The PDK used here is ASAP7 with modified .lib files: the timing, capacitance and power values were changed, while the .lef, .gds and wire RC files are unchanged. All results below are for the modified .lib, and differ from what the original PDK gives.

==> src/rtl/uart_pkg.sv <==
// uart_pkg: shared encodings, baud table and divider helpers
// for the parametrised UART transceiver.
package uart_pkg;

  typedef enum logic [1:0] {
    PAR_NONE = 2'b00,
    PAR_EVEN = 2'b01,
    PAR_ODD  = 2'b10,
    PAR_RSVD = 2'b11
  } parity_e;

  typedef enum logic [2:0] {
    TX_IDLE,
    TX_START,
    TX_DATA,
    TX_PARITY,
    TX_STOP
  } tx_state_e;

  typedef enum logic [2:0] {
    RX_IDLE,
    RX_START,
    RX_DATA,
    RX_PARITY,
    RX_STOP
  } rx_state_e;

  function automatic int unsigned baud_rate(
    input logic [2:0] sel
  );
    case (sel)
      3'd0:    return 300;
      3'd1:    return 1200;
      3'd2:    return 4800;
      3'd3:    return 9600;
      3'd4:    return 19200;
      3'd5:    return 38400;
      3'd6:    return 57600;
      default: return 115200;
    endcase
  endfunction

  // Cycles per 16x oversampling tick, rounded to nearest.
  function automatic int unsigned baud_div(
    input int unsigned clk_hz,
    input logic [2:0]  sel
  );
    int unsigned b16;
    b16 = 16 * baud_rate(sel);
    return (clk_hz + b16 / 2) / b16;
  endfunction

  function automatic logic maj3(
    input logic a,
    input logic b,
    input logic c
  );
    return (a & b) | (a & c) | (b & c);
  endfunction

endpackage

==> src/rtl/uart_trx_param_baud_gen.sv <==
// uart_baud_gen: 16x oversampling tick generator.
// Ports: clk, reset, sel (baud select) -> tick (1-cycle pulse).
module uart_baud_gen
  import uart_pkg::*;
#(
  parameter int unsigned CLK_HZ = 50_000_000
) (
  input  logic       clk,
  input  logic       reset,
  input  logic [2:0] sel,
  output logic       tick
);

  localparam int unsigned DIV_MAX = baud_div(CLK_HZ, 3'd0);
  localparam int unsigned CNT_W = $clog2(DIV_MAX + 1);

  logic [CNT_W-1:0] div_tab [8];
  logic [CNT_W-1:0] cnt;
  logic [2:0]       sel_q;
  logic             wrap;
  logic             restart;

  for (genvar g = 0; g < 8; g++) begin : g_tab
    assign div_tab[g] =
      CNT_W'(baud_div(CLK_HZ, 3'(g)) - 1);
  end

  assign wrap    = (cnt == div_tab[sel]);
  assign restart = (sel != sel_q);

  always_ff @(posedge clk or posedge reset) begin
    if (reset) begin
      cnt   <= '0;
      sel_q <= 3'd0;
      tick  <= 1'b0;
    end else begin
      sel_q <= sel;
      tick  <= wrap & ~restart;
      if (wrap || restart) cnt <= '0;
      else                 cnt <= cnt + 1'b1;
    end
  end

endmodule

==> src/rtl/uart_trx_param.sv <==
// uart_trx_param: full-duplex UART, DATA_W bits, runtime parity
// and stop config, 16x oversampled majority-vote receiver.
// Ports: clk/reset; baud_select, parity_mode, two_stop,
// loopback; Tx_EN/Tx_WR/Tx_DATA -> Tx_BUSY/TxD;
// RxD/Rx_EN -> Rx_DATA, Rx_VALID, Rx_PERROR, Rx_FERROR.
module uart_trx_param
  import uart_pkg::*;
#(
  parameter int unsigned DATA_W      = 8,
  parameter int unsigned CLK_HZ      = 50_000_000,
  parameter int unsigned SYNC_STAGES = 2
) (
  input  logic              clk,
  input  logic              reset,
  input  logic [2:0]        baud_select,
  input  logic [1:0]        parity_mode,
  input  logic              two_stop,
  input  logic              loopback,
  input  logic              Tx_EN,
  input  logic              Tx_WR,
  input  logic [DATA_W-1:0] Tx_DATA,
  output logic              Tx_BUSY,
  output logic              TxD,
  input  logic              RxD,
  input  logic              Rx_EN,
  output logic [DATA_W-1:0] Rx_DATA,
  output logic              Rx_VALID,
  output logic              Rx_PERROR,
  output logic              Rx_FERROR
);

  localparam logic [3:0] BIT_LAST = 4'(DATA_W - 1);

  logic tick;

  uart_baud_gen #(
    .CLK_HZ (CLK_HZ)
  ) u_baud (
    .clk   (clk),
    .reset (reset),
    .sel   (baud_select),
    .tick  (tick)
  );

  // ---------------- transmitter ----------------
  tx_state_e         tx_state, tx_state_nx;
  logic              tx_go, tx_go_nx;
  logic [3:0]        tx_tcnt, tx_tcnt_nx;
  logic [3:0]        tx_bcnt, tx_bcnt_nx;
  logic [DATA_W-1:0] tx_shift, tx_shift_nx;
  logic              tx_par, tx_par_nx;
  logic              tx_pen, tx_pen_nx;
  logic              tx_two, tx_two_nx;
  logic              tx_stop2, tx_stop2_nx;
  logic              txd_nx;
  logic              tx_last;

  assign Tx_BUSY = (tx_state != TX_IDLE);
  assign tx_last = (tx_tcnt == 4'd15);

  always_comb begin
    tx_state_nx = tx_state;
    tx_go_nx    = tx_go;
    tx_tcnt_nx  = tx_tcnt;
    tx_bcnt_nx  = tx_bcnt;
    tx_shift_nx = tx_shift;
    tx_par_nx   = tx_par;
    tx_pen_nx   = tx_pen;
    tx_two_nx   = tx_two;
    tx_stop2_nx = tx_stop2;
    txd_nx      = 1'b1;
    unique case (tx_state)
      TX_IDLE: begin
        if (Tx_WR && Tx_EN) begin
          tx_state_nx = TX_START;
          tx_go_nx    = 1'b0;
          tx_tcnt_nx  = 4'd0;
          tx_shift_nx = Tx_DATA;
          tx_pen_nx   = (parity_mode == PAR_EVEN) |
                        (parity_mode == PAR_ODD);
          tx_par_nx   = (^Tx_DATA) ^
                        (parity_mode == PAR_ODD);
          tx_two_nx   = two_stop;
        end
      end
      TX_START: begin
        // First tick only aligns the frame to the tick grid.
        if (tick) begin
          if (!tx_go) begin
            tx_go_nx = 1'b1;
          end else begin
            tx_tcnt_nx = tx_tcnt + 4'd1;
            if (tx_last) begin
              tx_state_nx = TX_DATA;
              tx_bcnt_nx  = 4'd0;
            end
          end
        end
      end
      TX_DATA: begin
        if (tick) begin
          tx_tcnt_nx = tx_tcnt + 4'd1;
          if (tx_last) begin
            tx_shift_nx = tx_shift >> 1;
            if (tx_bcnt == BIT_LAST) begin
              tx_state_nx = tx_pen ? TX_PARITY : TX_STOP;
              tx_stop2_nx = 1'b0;
            end else begin
              tx_bcnt_nx = tx_bcnt + 4'd1;
            end
          end
        end
      end
      TX_PARITY: begin
        if (tick) begin
          tx_tcnt_nx = tx_tcnt + 4'd1;
          if (tx_last) begin
            tx_state_nx = TX_STOP;
            tx_stop2_nx = 1'b0;
          end
        end
      end
      TX_STOP: begin
        if (tick) begin
          tx_tcnt_nx = tx_tcnt + 4'd1;
          if (tx_last) begin
            if (tx_two && !tx_stop2) tx_stop2_nx = 1'b1;
            else                     tx_state_nx = TX_IDLE;
          end
        end
      end
      default: tx_state_nx = TX_IDLE;
    endcase
    // Line value follows the next state so TxD is a clean flop.
    case (tx_state_nx)
      TX_START:  txd_nx = ~tx_go_nx;
      TX_DATA:   txd_nx = tx_shift_nx[0];
      TX_PARITY: txd_nx = tx_par_nx;
      default:   txd_nx = 1'b1;
    endcase
  end

  always_ff @(posedge clk or posedge reset) begin
    if (reset) begin
      tx_state <= TX_IDLE;
      tx_go    <= 1'b0;
      tx_tcnt  <= 4'd0;
      tx_bcnt  <= 4'd0;
      tx_shift <= '0;
      tx_par   <= 1'b0;
      tx_pen   <= 1'b0;
      tx_two   <= 1'b0;
      tx_stop2 <= 1'b0;
      TxD      <= 1'b1;
    end else begin
      tx_state <= tx_state_nx;
      tx_go    <= tx_go_nx;
      tx_tcnt  <= tx_tcnt_nx;
      tx_bcnt  <= tx_bcnt_nx;
      tx_shift <= tx_shift_nx;
      tx_par   <= tx_par_nx;
      tx_pen   <= tx_pen_nx;
      tx_two   <= tx_two_nx;
      tx_stop2 <= tx_stop2_nx;
      TxD      <= txd_nx;
    end
  end

  // ---------------- receiver ----------------
  logic [SYNC_STAGES-1:0] sync;
  logic                   rxs;

  always_ff @(posedge clk or posedge reset) begin
    if (reset) sync <= '1;
    else sync <= {sync[SYNC_STAGES-2:0],
                  loopback ? TxD : RxD};
  end

  assign rxs = sync[SYNC_STAGES-1];

  rx_state_e         rx_state, rx_state_nx;
  logic [3:0]        rx_tcnt, rx_tcnt_nx;
  logic [3:0]        rx_bcnt, rx_bcnt_nx;
  logic [1:0]        rx_samp, rx_samp_nx;
  logic [DATA_W-1:0] rx_shift, rx_shift_nx;
  logic              rx_perr, rx_perr_nx;
  logic              rx_ferr, rx_ferr_nx;
  logic              rx_armed, rx_armed_nx;
  logic              rx_pen, rx_pen_nx;
  logic              rx_odd, rx_odd_nx;
  logic              rx_two, rx_two_nx;
  logic              rx_stop2, rx_stop2_nx;
  logic [DATA_W-1:0] rx_data_nx;
  logic              rx_valid_nx;
  logic              rx_perr_o_nx;
  logic              rx_ferr_o_nx;
  logic              rx_mid, rx_end, bit_val;
  logic              ferr_acc;

  assign rx_mid  = tick & (rx_tcnt == 4'd9);
  assign rx_end  = tick & (rx_tcnt == 4'd15);
  assign bit_val = maj3(rx_samp[0], rx_samp[1], rxs);

  always_comb begin
    rx_state_nx  = rx_state;
    rx_tcnt_nx   = rx_tcnt;
    rx_bcnt_nx   = rx_bcnt;
    rx_samp_nx   = rx_samp;
    rx_shift_nx  = rx_shift;
    rx_perr_nx   = rx_perr;
    rx_ferr_nx   = rx_ferr;
    rx_armed_nx  = rx_armed;
    rx_pen_nx    = rx_pen;
    rx_odd_nx    = rx_odd;
    rx_two_nx    = rx_two;
    rx_stop2_nx  = rx_stop2;
    rx_data_nx   = Rx_DATA;
    rx_valid_nx  = Rx_VALID;
    rx_perr_o_nx = Rx_PERROR;
    rx_ferr_o_nx = Rx_FERROR;
    ferr_acc     = rx_ferr | ~bit_val;
    if (tick && rx_state != RX_IDLE) begin
      rx_tcnt_nx = rx_tcnt + 4'd1;
      if (rx_tcnt == 4'd7) rx_samp_nx[0] = rxs;
      if (rx_tcnt == 4'd8) rx_samp_nx[1] = rxs;
    end
    if (!Rx_EN) begin
      rx_state_nx  = RX_IDLE;
      rx_tcnt_nx   = 4'd0;
      rx_armed_nx  = rxs;
      rx_valid_nx  = 1'b0;
      rx_perr_o_nx = 1'b0;
      rx_ferr_o_nx = 1'b0;
    end else begin
      unique case (rx_state)
        RX_IDLE: begin
          // A held-low line (break) never re-arms the receiver.
          rx_tcnt_nx  = 4'd0;
          rx_armed_nx = rx_armed | rxs;
          if (rx_armed && !rxs) begin
            rx_state_nx = RX_START;
            rx_armed_nx = 1'b0;
            rx_pen_nx   = (parity_mode == PAR_EVEN) |
                          (parity_mode == PAR_ODD);
            rx_odd_nx   = (parity_mode == PAR_ODD);
            rx_two_nx   = two_stop;
          end
        end
        RX_START: begin
          if (rx_mid) begin
            if (bit_val) begin
              rx_state_nx = RX_IDLE;
            end else begin
              rx_perr_nx   = 1'b0;
              rx_ferr_nx   = 1'b0;
              rx_valid_nx  = 1'b0;
              rx_perr_o_nx = 1'b0;
              rx_ferr_o_nx = 1'b0;
            end
          end
          if (rx_end) begin
            rx_state_nx = RX_DATA;
            rx_bcnt_nx  = 4'd0;
          end
        end
        RX_DATA: begin
          if (rx_mid)
            rx_shift_nx = {bit_val, rx_shift[DATA_W-1:1]};
          if (rx_end) begin
            if (rx_bcnt == BIT_LAST) begin
              rx_state_nx = rx_pen ? RX_PARITY : RX_STOP;
              rx_stop2_nx = 1'b0;
            end else begin
              rx_bcnt_nx = rx_bcnt + 4'd1;
            end
          end
        end
        RX_PARITY: begin
          if (rx_mid)
            rx_perr_nx = bit_val ^ (^rx_shift) ^ rx_odd;
          if (rx_end) begin
            rx_state_nx = RX_STOP;
            rx_stop2_nx = 1'b0;
          end
        end
        RX_STOP: begin
          if (rx_mid) begin
            rx_ferr_nx = ferr_acc;
            // Finish mid-stop so a back-to-back start is caught.
            if (!(rx_two && !rx_stop2)) begin
              rx_state_nx  = RX_IDLE;
              rx_armed_nx  = 1'b0;
              rx_data_nx   = rx_shift;
              rx_valid_nx  = ~rx_perr & ~ferr_acc;
              rx_perr_o_nx = rx_perr;
              rx_ferr_o_nx = ferr_acc;
            end
          end
          if (rx_end && rx_two && !rx_stop2)
            rx_stop2_nx = 1'b1;
        end
        default: rx_state_nx = RX_IDLE;
      endcase
    end
  end

  always_ff @(posedge clk or posedge reset) begin
    if (reset) begin
      rx_state  <= RX_IDLE;
      rx_tcnt   <= 4'd0;
      rx_bcnt   <= 4'd0;
      rx_samp   <= 2'b11;
      rx_shift  <= '0;
      rx_perr   <= 1'b0;
      rx_ferr   <= 1'b0;
      rx_armed  <= 1'b0;
      rx_pen    <= 1'b0;
      rx_odd    <= 1'b0;
      rx_two    <= 1'b0;
      rx_stop2  <= 1'b0;
      Rx_DATA   <= '0;
      Rx_VALID  <= 1'b0;
      Rx_PERROR <= 1'b0;
      Rx_FERROR <= 1'b0;
    end else begin
      rx_state  <= rx_state_nx;
      rx_tcnt   <= rx_tcnt_nx;
      rx_bcnt   <= rx_bcnt_nx;
      rx_samp   <= rx_samp_nx;
      rx_shift  <= rx_shift_nx;
      rx_perr   <= rx_perr_nx;
      rx_ferr   <= rx_ferr_nx;
      rx_armed  <= rx_armed_nx;
      rx_pen    <= rx_pen_nx;
      rx_odd    <= rx_odd_nx;
      rx_two    <= rx_two_nx;
      rx_stop2  <= rx_stop2_nx;
      Rx_DATA   <= rx_data_nx;
      Rx_VALID  <= rx_valid_nx;
      Rx_PERROR <= rx_perr_o_nx;
      Rx_FERROR <= rx_ferr_o_nx;
    end
  end

endmodule

==> config.mk <==
export PLATFORM = asap7
export DESIGN_NAME = uart_trx_param
export DESIGN_NICKNAME = d
export VERILOG_FILES = /design/src/rtl/uart_pkg.sv /design/src/rtl/uart_trx_param_baud_gen.sv /design/src/rtl/uart_trx_param.sv
export SDC_FILE = /design/constraint.sdc
export NUM_CORES = 1
export LEC_CHECK = 0
export BUFFER_PORTS_ARGS = -buffer_cell BUFx2_ASAP7_75t_R
export CAP_MARGIN = 5
export CORE_MARGIN = 1.5
export CORE_UTILIZATION = 60
export CORNER = TC
export CTS_CLUSTER_DIAMETER = 40
export DETAILED_ROUTE_END_ITERATION = 7
export PLACE_DENSITY = 0.81
export RECOVER_POWER = 25
export SETUP_SLACK_MARGIN = 15.0
export SLEW_MARGIN = 0
export SYNTH_ARGS = -nofsm -noshare
export SYNTH_HDL_FRONTEND = slang
export SYNTH_HIERARCHICAL = 1
export SYNTH_MINIMUM_KEEP_SIZE = 0
export SYNTH_SLANG_ARGS = --single-unit
export TC_NLDM_LIB_FILES = /design/modified/asap7sc7p5t_AO_RVT_TT_nldm_211120.lib /design/modified/asap7sc7p5t_INVBUF_RVT_TT_nldm_220122.lib /design/modified/asap7sc7p5t_OA_RVT_TT_nldm_211120.lib /design/modified/asap7sc7p5t_SIMPLE_RVT_TT_nldm_211120.lib /design/modified/asap7sc7p5t_SEQ_RVT_TT_nldm_220123.lib
==> constraint.sdc <==
# times in ps, capacitances in fF
create_clock -name clk -period 350 [get_ports clk]
set_clock_uncertainty 20 [all_clocks]
set_input_delay 87.5 -clock clk [delete_from_list [all_inputs] [get_ports clk]]
set_output_delay 87.5 -clock clk [all_outputs]
set_load 0.5 [all_outputs]
==> asap7_excerpts/config.mk <==
# Excerpt of asap7/config.mk
# The design's config.mk overrides what is set with ?=.
export DONT_USE_CELLS          = *x1p*_ASAP7* *xp*_ASAP7*
export DONT_USE_CELLS          += SDF* ICG*
export MIN_ROUTING_LAYER       ?= M2
export MIN_CLK_ROUTING_LAYER   ?= M4
export MAX_ROUTING_LAYER       ?= M7
==> asap7_excerpts/tech.lef <==
# Excerpt of asap7/lef/asap7_tech_1x_201209.lef
LAYER M1
  TYPE ROUTING ;
  DIRECTION VERTICAL ;
  PITCH 0.036 ;
  WIDTH 0.018 ;
END M1
LAYER M2
  TYPE ROUTING ;
  DIRECTION HORIZONTAL ;
  WIDTH 0.018 ;
  PITCH 0.045 0.036 ;
END M2
LAYER M3
  TYPE ROUTING ;
  DIRECTION VERTICAL ;
  PITCH 0.036 ;
  WIDTH 0.018 ;
END M3
LAYER M4
  TYPE ROUTING ;
  DIRECTION HORIZONTAL ;
  PITCH 0.048 ;
  WIDTH 0.024 ;
END M4
LAYER M5
  TYPE ROUTING ;
  DIRECTION VERTICAL ;
  PITCH 0.048 ;
  WIDTH 0.024 ;
END M5
LAYER M6
  TYPE ROUTING ;
  DIRECTION HORIZONTAL ;
  PITCH 0.064 ;
  WIDTH 0.032 ;
END M6
LAYER M7
  TYPE ROUTING ;
  DIRECTION VERTICAL ;
  PITCH 0.064 ;
  WIDTH 0.032 ;
  TYPE ROUTING ;
  DIRECTION VERTICAL ;
END M7
# Excerpt of asap7/lef/asap7sc7p5t_28_R_1x_220121a.lef
SITE asap7sc7p5t
  CLASS CORE ;
  SIZE 0.054 BY 0.270 ;
END asap7sc7p5t
==> asap7_excerpts/setRC.tcl <==
# Excerpt of asap7/setRC.tcl
# Resistance in kohm and capacitance in fF, per um of wire. Final timing uses extracted values instead.
set_layer_rc -layer M2 -resistance 4.62311E-02 -capacitance 1.84542E-01
set_layer_rc -layer M3 -resistance 3.63251E-02 -capacitance 1.53955E-01
set_layer_rc -layer M4 -resistance 2.03083E-02 -capacitance 1.89434E-01
set_layer_rc -layer M5 -resistance 1.93005E-02 -capacitance 1.71593E-01
set_layer_rc -layer M6 -resistance 1.18619E-02 -capacitance 1.76146E-01
set_layer_rc -layer M7 -resistance 1.25311E-02 -capacitance 1.47030E-01
set_wire_rc -signal -resistance 3.23151E-02 -capacitance 1.73323E-01
set_wire_rc -clock -resistance 5.13971E-02 -capacitance 1.44549E-01
==> asap7_excerpts/modified/cells.lib <==
/* modified .lib (not the original values) */
/* Excerpt of the modified library that the flow read. It holds, for a selection of cell families,
   the type with the most instances after synthesis. Some cells of the worst setup path after layout
   are included. Some of that path's arcs have their delay table, with only the index points near
   the path's slews and loads. Of an arc's conditions, only those that set its delay on the path are
   kept. The other tables are samples, cut to their first index points. Units and nominal
   conditions, the same in each file, are given once. Everything else is left out. */
/* /design/modified/asap7sc7p5t_AO_RVT_TT_nldm_211120.lib (modified) */
library (asap7sc7p5t_AO_RVT_TT_nldm_211120) {
  delay_model : table_lookup;
  capacitive_load_unit (1,ff);
  leakage_power_unit : "1pW";
  time_unit : "1ps";
  voltage_unit : "1V";
  nom_voltage : 0.7;
  lu_table_template (delay_template_7x7_x1) {
    variable_1 : input_net_transition;
    variable_2 : total_output_net_capacitance;
  }
  cell (AO21x1_ASAP7_75t_R) {
    area : 0.08748;
    leakage_power () {
      value : 93.4264;
    }
    pin (Y) {
      direction : output;
      function : "(A1 * A2) + (B)";
      max_capacitance : 46.08;
      timing () {
        related_pin : "A1";
        timing_sense : positive_unate;
        timing_type : combinational;
        cell_rise (delay_template_7x7_x1) {
          index_1 ("5, 10");
          index_2 ("0.72, 1.44, 2.88");
          values ( \
            "17.3334, 20.7354, 26.9174", \
            "18.4851, 21.8855, 28.0618" \
          );
        }
      }
    }
    pin (A1) {
      direction : input;
      capacitance : 0.511543;
      rise_capacitance : 0.511543;
      fall_capacitance : 0.503681;
    }
    pin (A2) {
      direction : input;
      capacitance : 0.524418;
      rise_capacitance : 0.524418;
      fall_capacitance : 0.524041;
    }
    pin (B) {
      direction : input;
      capacitance : 0.525078;
      rise_capacitance : 0.519349;
      fall_capacitance : 0.525078;
    }
  }
}
/* /design/modified/asap7sc7p5t_INVBUF_RVT_TT_nldm_220122.lib (modified) */
library (asap7sc7p5t_INVBUF_RVT_TT_nldm_211120) {
  lu_table_template (delay_template_7x7_x1) {
    variable_1 : input_net_transition;
    variable_2 : total_output_net_capacitance;
  }
  cell (BUFx2_ASAP7_75t_R) {
    area : 0.0729;
    leakage_power () {
      value : 98.2267;
    }
    pin (Y) {
      direction : output;
      function : "A";
      max_capacitance : 92.16;
      timing () {
        related_pin : "A";
        timing_sense : positive_unate;
        timing_type : combinational;
        cell_rise (delay_template_7x7_x1) {
          index_1 ("5, 10");
          index_2 ("1.44, 2.88");
          values ( \
            "13.1971, 15.7809", \
            "14.5824, 17.1119" \
          );
        }
      }
    }
    pin (A) {
      direction : input;
      capacitance : 0.507565;
      rise_capacitance : 0.507565;
      fall_capacitance : 0.507518;
    }
  }
  cell (INVx1_ASAP7_75t_R) {
    area : 0.04374;
    leakage_power () {
      value : 40.927;
    }
    pin (Y) {
      direction : output;
      function : "!A";
      max_capacitance : 46.08;
      timing () {
        related_pin : "A";
        timing_sense : negative_unate;
        timing_type : combinational;
        cell_rise (delay_template_7x7_x1) {
          index_1 ("5, 10");
          index_2 ("0.72, 1.44, 2.88");
          values ( \
            "3.93708, 5.60951, 8.87803", \
            "4.95864, 6.62106, 9.86835" \
          );
        }
      }
    }
    pin (A) {
      direction : input;
      capacitance : 0.750113;
      rise_capacitance : 0.750113;
      fall_capacitance : 0.749773;
    }
  }
}
/* /design/modified/asap7sc7p5t_OA_RVT_TT_nldm_211120.lib (modified) */
library (asap7sc7p5t_OA_RVT_TT_nldm_211120) {
  lu_table_template (delay_template_7x7_x1) {
    variable_1 : input_net_transition;
    variable_2 : total_output_net_capacitance;
  }
  cell (OA21x2_ASAP7_75t_R) {
    area : 0.10206;
    leakage_power () {
      value : 124.475;
    }
    pin (Y) {
      direction : output;
      function : "(A1 * B) + (A2 * B)";
      max_capacitance : 92.16;
      timing () {
        related_pin : "A1";
        timing_sense : positive_unate;
        timing_type : combinational;
        cell_rise (delay_template_7x7_x1) {
          index_1 ("5, 10");
          index_2 ("1.44, 2.88, 5.76");
          values ( \
            "19.5625, 22.9828, 28.9194", \
            "20.973, 24.391, 30.3202" \
          );
        }
      }
    }
    pin (A1) {
      direction : input;
      capacitance : 0.660074;
      rise_capacitance : 0.651103;
      fall_capacitance : 0.660074;
    }
    pin (A2) {
      direction : input;
      capacitance : 0.69602;
      rise_capacitance : 0.69487;
      fall_capacitance : 0.69602;
    }
    pin (B) {
      direction : input;
      capacitance : 0.681458;
      rise_capacitance : 0.681458;
      fall_capacitance : 0.672482;
    }
  }
}
/* /design/modified/asap7sc7p5t_SIMPLE_RVT_TT_nldm_211120.lib (modified) */
library (asap7sc7p5t_SIMPLE_RVT_TT_nldm_211120) {
  lu_table_template (delay_template_7x7_x1) {
    variable_1 : input_net_transition;
    variable_2 : total_output_net_capacitance;
  }
  power_lut_template (power_template_7x7_x1) {
    variable_1 : input_transition_time;
    variable_2 : total_output_net_capacitance;
  }
  cell (AND3x1_ASAP7_75t_R) {
    area : 0.08748;
    leakage_power () {
      value : 70.532;
    }
    pin (Y) {
      direction : output;
      function : "(A * B * C)";
      max_capacitance : 46.08;
    }
    pin (A) {
      direction : input;
      capacitance : 0.60155;
      rise_capacitance : 0.600884;
      fall_capacitance : 0.60155;
    }
    pin (B) {
      direction : input;
      capacitance : 0.564075;
      rise_capacitance : 0.564075;
      fall_capacitance : 0.551923;
    }
    pin (C) {
      direction : input;
      capacitance : 0.563336;
      rise_capacitance : 0.563336;
      fall_capacitance : 0.550063;
    }
  }
  cell (AND3x2_ASAP7_75t_R) {
    area : 0.10206;
    pin (Y) {
      direction : output;
      function : "(A * B * C)";
      max_capacitance : 92.16;
      timing () {
        related_pin : "C";
        timing_sense : positive_unate;
        timing_type : combinational;
        cell_rise (delay_template_7x7_x1) {
          index_1 ("5, 10");
          index_2 ("1.44, 2.88, 5.76");
          values ( \
            "25.0561, 28.7611, 34.9639", \
            "25.9333, 29.6563, 35.8326" \
          );
        }
      }
    }
    pin (A) {
      direction : input;
      capacitance : 0.602267;
      rise_capacitance : 0.600949;
      fall_capacitance : 0.602267;
    }
    pin (B) {
      direction : input;
      capacitance : 0.561821;
      rise_capacitance : 0.561821;
      fall_capacitance : 0.550156;
    }
    pin (C) {
      direction : input;
      capacitance : 0.595796;
      rise_capacitance : 0.595796;
      fall_capacitance : 0.583303;
    }
  }
  cell (MAJx2_ASAP7_75t_R) {
    area : 0.13122;
    leakage_power () {
      value : 108.153;
    }
    pin (Y) {
      direction : output;
      function : "(A * B) + (A * C) + (B * C)";
      max_capacitance : 92.16;
      timing () {
        related_pin : "A";
        timing_sense : positive_unate;
        timing_type : combinational;
        cell_rise (delay_template_7x7_x1) {
          index_1 ("5, 10, 20");
          index_2 ("1.44, 2.88");
          values ( \
            "12.8658, 15.1488", \
            "13.7416, 16.0201", \
            "15.6621, 17.9316" \
          );
        }
      }
    }
    pin (A) {
      direction : input;
      capacitance : 0.729094;
      rise_capacitance : 0.72865;
      fall_capacitance : 0.729094;
    }
    pin (B) {
      direction : input;
      capacitance : 1.37581;
      rise_capacitance : 1.3649;
      fall_capacitance : 1.37581;
    }
    pin (C) {
      direction : input;
      capacitance : 1.16999;
      rise_capacitance : 1.16999;
      fall_capacitance : 1.16898;
    }
  }
  cell (NAND2x1_ASAP7_75t_R) {
    area : 0.08748;
    leakage_power () {
      value : 44.7054;
    }
    pin (Y) {
      direction : output;
      function : "(!A) + (!B)";
      max_capacitance : 46.08;
      timing () {
        related_pin : "A";
        timing_sense : negative_unate;
        timing_type : combinational;
        cell_rise (delay_template_7x7_x1) {
          index_1 ("5, 10");
          index_2 ("0.72, 1.44, 2.88");
          values ( \
            "7.67905, 9.87256, 14.1509", \
            "8.94845, 11.214, 15.478" \
          );
        }
      }
      internal_power () {
        related_pin : "B";
        rise_power (power_template_7x7_x1) {
          index_1 ("5, 10, 20");
          index_2 ("0.72, 1.44, 2.88");
          values ( \
            "0.158994, 0.165319, 0.170441", \
            "0.152739, 0.157694, 0.163426", \
            "0.146551, 0.150322, 0.156033" \
          );
        }
      }
    }
    pin (A) {
      direction : input;
      capacitance : 1.0892;
      rise_capacitance : 1.0892;
      fall_capacitance : 1.04937;
    }
    pin (B) {
      direction : input;
      capacitance : 1.08936;
      rise_capacitance : 1.08773;
      fall_capacitance : 1.08936;
    }
  }
  cell (NOR2x1_ASAP7_75t_R) {
    area : 0.08748;
    leakage_power () {
      value : 47.5964;
    }
    pin (Y) {
      direction : output;
      function : "(!A * !B)";
      max_capacitance : 46.08;
      timing () {
        related_pin : "A";
        timing_sense : negative_unate;
        timing_type : combinational;
        cell_rise (delay_template_7x7_x1) {
          index_1 ("5, 10, 20");
          index_2 ("0.72, 1.44");
          values ( \
            "10.5406, 13.727", \
            "12.2483, 15.4599", \
            "14.9596, 18.5332" \
          );
        }
      }
    }
    pin (A) {
      direction : input;
      capacitance : 1.33181;
      rise_capacitance : 1.28178;
      fall_capacitance : 1.33181;
    }
    pin (B) {
      direction : input;
      capacitance : 1.35285;
      rise_capacitance : 1.35285;
      fall_capacitance : 1.34956;
    }
  }
  cell (OR3x1_ASAP7_75t_R) {
    area : 0.08748;
    leakage_power () {
      value : 49.3933;
    }
    pin (Y) {
      direction : output;
      function : "(A) + (B) + (C)";
      max_capacitance : 46.08;
    }
    pin (A) {
      direction : input;
      capacitance : 0.644745;
      rise_capacitance : 0.644745;
      fall_capacitance : 0.642459;
    }
    pin (B) {
      direction : input;
      capacitance : 0.602838;
      rise_capacitance : 0.5905;
      fall_capacitance : 0.602838;
    }
    pin (C) {
      direction : input;
      capacitance : 0.603149;
      rise_capacitance : 0.589661;
      fall_capacitance : 0.603149;
    }
  }
  cell (OR4x1_ASAP7_75t_R) {
    area : 0.10206;
    pin (Y) {
      direction : output;
      function : "(A) + (B) + (C) + (D)";
      max_capacitance : 46.08;
      timing () {
        related_pin : "D";
        timing_sense : positive_unate;
        timing_type : combinational;
        cell_fall (delay_template_7x7_x1) {
          index_1 ("10, 20, 40");
          index_2 ("1.44, 2.88");
          values ( \
            "44.2474, 51.2411", \
            "46.2458, 53.2388", \
            "49.8501, 56.8077" \
          );
        }
      }
    }
    pin (A) {
      direction : input;
      capacitance : 0.649831;
      rise_capacitance : 0.649831;
      fall_capacitance : 0.645823;
    }
    pin (B) {
      direction : input;
      capacitance : 0.601522;
      rise_capacitance : 0.589771;
      fall_capacitance : 0.601522;
    }
    pin (C) {
      direction : input;
      capacitance : 0.597077;
      rise_capacitance : 0.585362;
      fall_capacitance : 0.597077;
    }
    pin (D) {
      direction : input;
      capacitance : 0.618283;
      rise_capacitance : 0.604723;
      fall_capacitance : 0.618283;
    }
  }
  cell (TIEHIx1_ASAP7_75t_R) {
    area : 0.04374;
    leakage_power () {
      value : 0.31566;
    }
    pin (H) {
      direction : output;
      function : "1";
    }
  }
  cell (XNOR2x1_ASAP7_75t_R) {
    area : 0.17496;
    pin (Y) {
      direction : output;
      function : "(A * B) + (!A * !B)";
      max_capacitance : 46.08;
      timing () {
        related_pin : "B";
        timing_sense : negative_unate;
        timing_type : combinational;
        when : "!A";
        cell_rise (delay_template_7x7_x1) {
          index_1 ("5, 10, 20, 40");
          index_2 ("0.72, 1.44, 2.88");
          values ( \
            "6.47949, 8.34381, 11.9748", \
            "7.36179, 9.23411, 12.8802", \
            "8.94285, 10.9432, 14.5876", \
            "11.2292, 13.605, 17.8097" \
          );
        }
      }
    }
    pin (A) {
      direction : input;
      capacitance : 1.50436;
      rise_capacitance : 1.4715;
      fall_capacitance : 1.50436;
    }
    pin (B) {
      direction : input;
      capacitance : 1.50119;
      rise_capacitance : 1.49039;
      fall_capacitance : 1.50119;
    }
  }
  cell (XNOR2x2_ASAP7_75t_R) {
    area : 0.16038;
    leakage_power () {
      value : 122.999;
    }
    pin (Y) {
      direction : output;
      function : "(A * B) + (!A * !B)";
      max_capacitance : 92.16;
      internal_power () {
        related_pin : "B";
        when : "!A";
        rise_power (power_template_7x7_x1) {
          index_1 ("5, 10, 20");
          index_2 ("1.44, 2.88, 5.76");
          values ( \
            "0.543557, 0.552257, 0.560806", \
            "0.539163, 0.547502, 0.555738", \
            "0.532691, 0.541031, 0.549735" \
          );
        }
      }
    }
    pin (A) {
      direction : input;
      capacitance : 0.962928;
      rise_capacitance : 0.958709;
      fall_capacitance : 0.962928;
    }
    pin (B) {
      direction : input;
      capacitance : 0.930945;
      rise_capacitance : 0.930945;
      fall_capacitance : 0.827412;
    }
  }
}
/* /design/modified/asap7sc7p5t_SEQ_RVT_TT_nldm_220123.lib (modified) */
library (asap7sc7p5t_SEQ_RVT_TT_nldm_220123) {
  lu_table_template (delay_template_7x7) {
    variable_1 : input_net_transition;
    variable_2 : total_output_net_capacitance;
  }
  power_lut_template (passive_power_template_7x1) {
    variable_1 : input_transition_time;
  }
  cell (DFFASRHQNx1_ASAP7_75t_R) {
    area : 0.37908;
    leakage_power () {
      value : 147.163;
    }
    pin (QN) {
      direction : output;
      function : "IQN";
      max_capacitance : 46.08;
      timing () {
        related_pin : "CLK";
        timing_sense : non_unate;
        timing_type : rising_edge;
        cell_fall (delay_template_7x7) {
          index_1 ("10, 20, 40");
          index_2 ("2.88, 5.76");
          values ( \
            "41.3672, 49.4247", \
            "43.3837, 51.4426", \
            "46.7843, 54.8456" \
          );
        }
      }
    }
    pin (CLK) {
      direction : input;
      capacitance : 0.518447;
      rise_capacitance : 0.518447;
      fall_capacitance : 0.516428;
      internal_power () {
        when : "(!D * !RESETN * !SETN * !QN)";
        rise_power (passive_power_template_7x1) {
          index_1 ("5, 10, 20");
          values ( \
            "0.357799, 0.353905, 0.347366" \
          );
        }
      }
    }
    pin (D) {
      direction : input;
      capacitance : 0.62908;
      rise_capacitance : 0.62908;
      fall_capacitance : 0.625806;
    }
    pin (RESETN) {
      direction : input;
      capacitance : 0.828565;
      rise_capacitance : 0.828565;
      fall_capacitance : 0.825803;
    }
    pin (SETN) {
      direction : input;
      capacitance : 1.20898;
      rise_capacitance : 1.20651;
      fall_capacitance : 1.20898;
    }
    ff (IQN,IQNN) {
      clear : "!SETN";
      clocked_on : "CLK";
      next_state : "!D";
      preset : "!RESETN";
    }
  }
}
Results with the modified .lib:
**Word level (Yosys, flattened, before mapping)**

Memories as Yosys holds them, arrays and structs flattened.
Cells that the tools add are included.

- Bits in registers: 84
- Word-level logic and storage cells: 259
- Memory bits (read-only): 112
- Input bits: 21
- Output and inout port bits: 13
- Memories kept: 1

- Multiplexer cells: 96
- Magnitude comparators: 1
- Eq/ne operators: 59
- Add/subtract/negate cells: 5
- Reductions and logical operators: 43
- Bitwise logic cells: 22

Memories:

| name | depth | bits a word | rd ports | clocked after Yosys merged registers in | write ports | line | source |
|---|---|---|---|---|---|---|---|
| (name not given) | 8 | 14 | 1 | 0 | 0 | uart_trx_param_baud_gen.sv:28 | `assign wrap = (cnt == div_tab[sel]);` |

Operator list:

| operator | count |
|---|---|
| two-way mux 3 bit | 24 |
| two-way mux 4 bit | 16 |
| two-way mux 14 bit | 3 |
| != test 2 bit (second input constant) | 19 |
| two-way mux 1 bit | 34 |
| case mux 3 bit (5 select lines) | 2 |
| AND reduction 5 bit | 5 |
| two-way mux 8 bit | 3 |
| != test 3 bit (second input constant) | 8 |
| == test 3 x 2 -> 1 bit (second input constant) | 6 |
| adder 4 x 1 -> 4 bit (second input constant) | 4 |
| == test 4 bit (second input constant) | 4 |
| case mux 4 bit (2 select lines) | 2 |
| case mux 8 bit (2 select lines) | 1 |
| XOR reduction 8 bit | 2 |
| nonzero test 3 bit | 5 |
| adder 14 x 1 -> 14 bit (second input constant) | 1 |
| == test 14 bit | 1 |
| case mux 1 bit (2 select lines) | 7 |
| == test 4 x 3 -> 1 bit (second input constant) | 3 |
| case mux 4 bit (3 select lines) | 1 |
| != test 2 x 1 -> 1 bit (second input constant) | 5 |
| nonzero test 2 bit | 5 |
| == test 3 x 1 -> 1 bit (second input constant) | 3 |
| 25 further kinds | 62 |

**Longest topological paths before layout**

- Word-level depth: 11
- Gate-level depth with buffers: 9
- Depth with buffers taken out: 7

**By module**

Netlist, hierarchy kept.

Modules (own cells, without submodules):

| module | times used | cells an instance | area each (sq um) |
|---|---|---|---|
| uart_trx_param | 1 | 376 | 53.873 |
| uart_baud_gen | 1 | 132 | 17.583 |

**Least setup slack after synthesis**

No wires, ideal clock.

- Path kind: register to register
- Start: reg u_baud.cnt[4]
- End: reg u_baud.cnt[13]
- Library setup time: 11.4 ps
- Buffers on the path: 0
- Cell stages (with the launch flop): 7
- Slack: 18.4 ps
- Period minus slack after synthesis: 331.6 ps
- Data required time: 318.6 ps
- Arrival: 300.2 ps
- Cells stage by stage: DFFASRHQNx1 > OR5x1 > OR5x1 > OR4x1 > OR2x2 > XNOR2x1 > AND3x2

- Cells in the longest elaborated chain, start to end: 3

RTL lines:

| item | line | source |
|---|---|---|
| start, declared | uart_trx_param_baud_gen.sv:18 | `logic [CNT_W-1:0] cnt;` |
| start signal, assigned | uart_trx_param_baud_gen.sv:40 | `else cnt <= cnt + 1'b1;` |
| parallel branches: the longest is 2 deep, another holds adder 14 x 1 -> 14 bit | n/a |  |
| two-way mux 14 bit (*) | uart_trx_param_baud_gen.sv:39 | `if (wrap \|\| restart) cnt <= '0;` |

Every way passes the cells marked *.
A chain may end at the register's enable or synchronous reset.

**Worst setup path in the final report**

- Start: reg u_baud.cnt[3]
- End: reg u_baud.cnt[13]

Same word-level chain as after synthesis.

**Cells and area after synthesis, for the excerpt's cell types**

Instances and area:

| library cell | count | area (sq um) |
|---|---|---|
| DFFASRHQNx1 | 84 | 31.843 |
| INVx1 | 66 | 2.887 |
| NAND2x1 | 38 | 3.324 |
| AND3x1 | 35 | 3.062 |
| AO21x1 | 34 | 2.974 |
| XNOR2x2 | 23 | 3.689 |
| OA21x2 | 21 | 2.143 |
| OR3x1 | 21 | 1.837 |
| BUFx2 | 20 | 1.458 |
| NOR2x1 | 16 | 1.400 |
| OR4x1 | 11 | 1.123 |
| TIEHIx1 | 2 | 0.087 |
| XNOR2x1 | 1 | 0.175 |
| MAJx2 | 1 | 0.131 |
| AND3x2 | 1 | 0.102 |
| other types (24) | 134 | 15.222 |
| all cells | 508 | 71.457 |

**Slew, load and delay along the final worst setup path**

Loads are pin plus wire capacitance. Wire resistance can move a delay away from a plain table lookup.

- Path kind: register to register
- Launch clock arrival: 48.3 ps

Arcs:

| library cell | pins | edges | input wire delay (ps) | slew at the input (ps) | fanout | load capacitance (fF) | arc delay (ps) |
|---|---|---|---|---|---|---|---|
| DFFASRHQNx1 | CLK->QN | rise->fall | 0.0 | 21.6 | 3 | 2.88 | 43.5 |
| OR5x1 | D->Y | fall->fall | 0.3 | 23.2 | 2 | 1.74 | 57.6 |
| OR5x1 | E->Y | fall->fall | 0.4 | 25.7 | 2 | 1.49 | 57.3 |
| OR4x1 | D->Y | fall->fall | 0.2 | 23.5 | 3 | 2.47 | 51.7 |
| OR2x2 | B->Y | fall->fall | 0.2 | 28.4 | 2 | 2.20 | 33.5 |
| XNOR2x1 | B->Y | fall->rise | 0.1 | 15.1 | 1 | 0.70 | 8.1 |
| AND3x2 | C->Y | rise->rise | 0.1 | 9.5 | 1 | 0.66 | 23.8 |

- Arrival: 324.9 ps
- Data required time: 367.5 ps
- Slack: 42.6 ps

Results with the modified .lib:
==> results.cfg <==
[run_status]
outcome = complete, no violations

[job]
maxCapViolations = 0

[sta]
tightest_slew_ps = 149
whs_ps = 7.85
drv_slew = 0
setup_violations = 0
rsz0062_at_grt = false
final.setup.tns_ps = 0
fin_crit_ps = 307
final.setup.worst_slack_ps = 42.6
max_freq_mhz = 3250
hold_violations = 0
slew_headroom_pct = 53.5
fin_crit_sh_pct = 87.8

[logic_synthesis]
synth-main-ff-cell = DFFASRHQNx1
synth_comb_area_leader = simple AND/OR/NAND/NOR gates
synth-simple-area-share_pct = 23.9
netlist_top_cells_area = DFFASRHQNx1 45%, XNOR2x2 5.2%, NAND2x1 4.7%
synth_cells = 508
synth_seq_cells = 84
yosys_warnings = 33
synth_fa_ha_area_share_pct = 0.184
async_flop_share_pct = 100
synth.top_cell.area_share_pct = 44.6
synth_compound_area_share_pct = 17.1
post_synth.cell_area_avg_um2 = 0.141
yosysTopAreaCell = DFFASRHQNx1
synth_cell_type_count = 39
syn-cell-area_um2 = 71.5
synth_xor_area_share_pct = 6.98
synth.most_common_cell = DFFASRHQNx1
yosysSeqAreaShare_pct = 44.6
synth_common_cells = 84 x DFFASRHQNx1, 66 x INVx1, 38 x NAND2x1, 35 x AND3x1, 34 x AO21x1

[power_and_ir_drop]
ir_worst_vdd_mv = 4.96
leakagePower_nw = 37.1
power_density_mw_per_mm2 = 8600
p_total_mw = 0.694

[clock_tree]
root_buffer = BUFx4
htreeDepth = 3
clock_latency_ps = 50
post_cts_resized = 0
clk_path_buf_depth = 2
path_clk_slew_ps = 22
cts_tree = done
cts_hold_buf = 0
cts_buffers = 9
clock-sinks = 84
postCtsSetupBuffers = 0

[routing]
drc = 0
wl_per_cell_um = 1.69
num_vias = 4866
ant_nets = 0
firstDrtPassIters = 4
drt-initial-drc-count = 108
drt-total-wl_mm = 1.19
viasPerCell = 6.88

[die]
die_y_um = 13.9
row_count = 39
die_w_um = 13.9
start_util_pct = 62.5
die_area_um2 = 194
io_pins = 34
coreArea_um2 = 114

[layout]
regArea_um2 = 31.8
drive_gt1_share_pct = 25.1
n_antenna_cell = 0
multi_input_area_um2 = 34.4
fin_nets = 645
layout-area-overhead-vs-synth_pct = 12.9
nFillCells = 616

[critical_path]
critical_path.startpoint_type = flip-flop
cp-end-kind = flip-flop
timing.rr.start = u_baud/cnt[3]
cp-startpoint = u_baud/cnt[3]
rrSetupSlack_ps = 43
worst_ep_arrival_time_ps = 325
critPathMaxFanout = 3
required_ps = 368
critical_path_class = flip-flop to flip-flop

[min_path]
min_path_type = flip-flop to flip-flop
min-delay-start = sync[0]

[global_route]
grt_overflow = 0
grt_pass1_vias = 4555
grt.total_usage_pct = 7.75
grt_first_pass_wirelength_mm = 2.05
grt_max_degree = 27

[placed_design]
routabilityCongestion = 0.512
place_ws_ps = 6.65
port_buffers = 33
place_hpwl_um = 913
==> sequential cells by signal, indices dropped and copies added, names as in the netlist, 2 cells and up <==
signal / count
rx_tcnt: 4
tx_state: 3
rx_shift: 8
tx_shift: 8
tx_tcnt: 4
u_baud/sel_q: 3
rx_samp: 2
sync: 2
rx_bcnt: 4
Rx_DATA: 8
rx_state: 3
tx_bcnt: 4
u_baud/cnt: 14
==> report_power, final <==
part           switching, mW  internal (mW)  leakage (nW)
sequential            0.0290          0.319          6.90
clock                  0.114         0.0694          1.37
combinational         0.0810         0.0816          28.8
total                  0.224          0.470          37.1
==> per-layer routing <==
layer,share of wire (%),GRT usage [%],wire length (um)
M2,36,17.4,426
M3,52,16.1,616
M4,9.3,1.69,111
M5,3.1,2.63,37
M6,0,0,0
M7,0,0,0
==> final cells by class <==
cell class / count / share of cell area (%)
Clock buffer: 10 / 1.27
Clock inverter: 6 / 0.669
Inverter: 68 / 3.74
Multi-Input combinational cell: 328 / 42.7
Sequential cell: 84 / 39.5
Tap cell: 78 / 2.82
Tie cell: 84 / 4.56
Timing Repair Buffer: 49 / 4.76
==> metrics by stage <==
step                      cells  util (%)  cell area, um^2
final                       707      70.6             80.6
after global routing        707      70.6             80.6
after CTS                   707      70.6             80.7
after detailed placement    691      69.2             79.1
after global placement      691      69.2             79.1
after floorplan             590         -             75.0
==> worst paths after layout <==
check,end,cells past startpoint
setup / recovery,u_baud/cnt[13],6
hold / removal,sync[1],1
setup reg to reg,u_baud/cnt[13],6
hold reg to reg,sync[1],1
max in group asynchronous,rx_perr,3
min in group asynchronous,u_baud/cnt[12],2
==> kinds of logic (layout without fill, tap and decap cells) <==
| kind of cell | count (synthesis) | in the layout |
|---|---|---|
| flops | 84 | 84 |
| fa+ha+maj | 1 | 1 |
| xor+xnor | 31 | 31 |
| simple gates | 182 | 182 |
| compound gates | 114 | 114 |
| other cells | 2 | 84 |
| buf+inv | 94 | 133 |
==> cell usage in the layout, fill, tap and decap left out, types with 21 or more instances in the layout <==
cell and instances:
XNOR2x2 23, INVx1 66, TIEHIx1 84, OR3x1 21, BUFx2 35, DFFASRHQNx1 84
AND3x1 35, OA21x2 21, AO21x1 34, AOI21x1 22, NAND2x1 38
==> critical path, cell delays in order, from the launching register on <==
cell	delay, ps
DFFASRHQNx1	43
OR5x1	58
OR5x1	57
OR4x1	52
OR2x2	33
XNOR2x1	8
AND3x2	24
No activity file was read; power rests on OpenSTA's default activity.
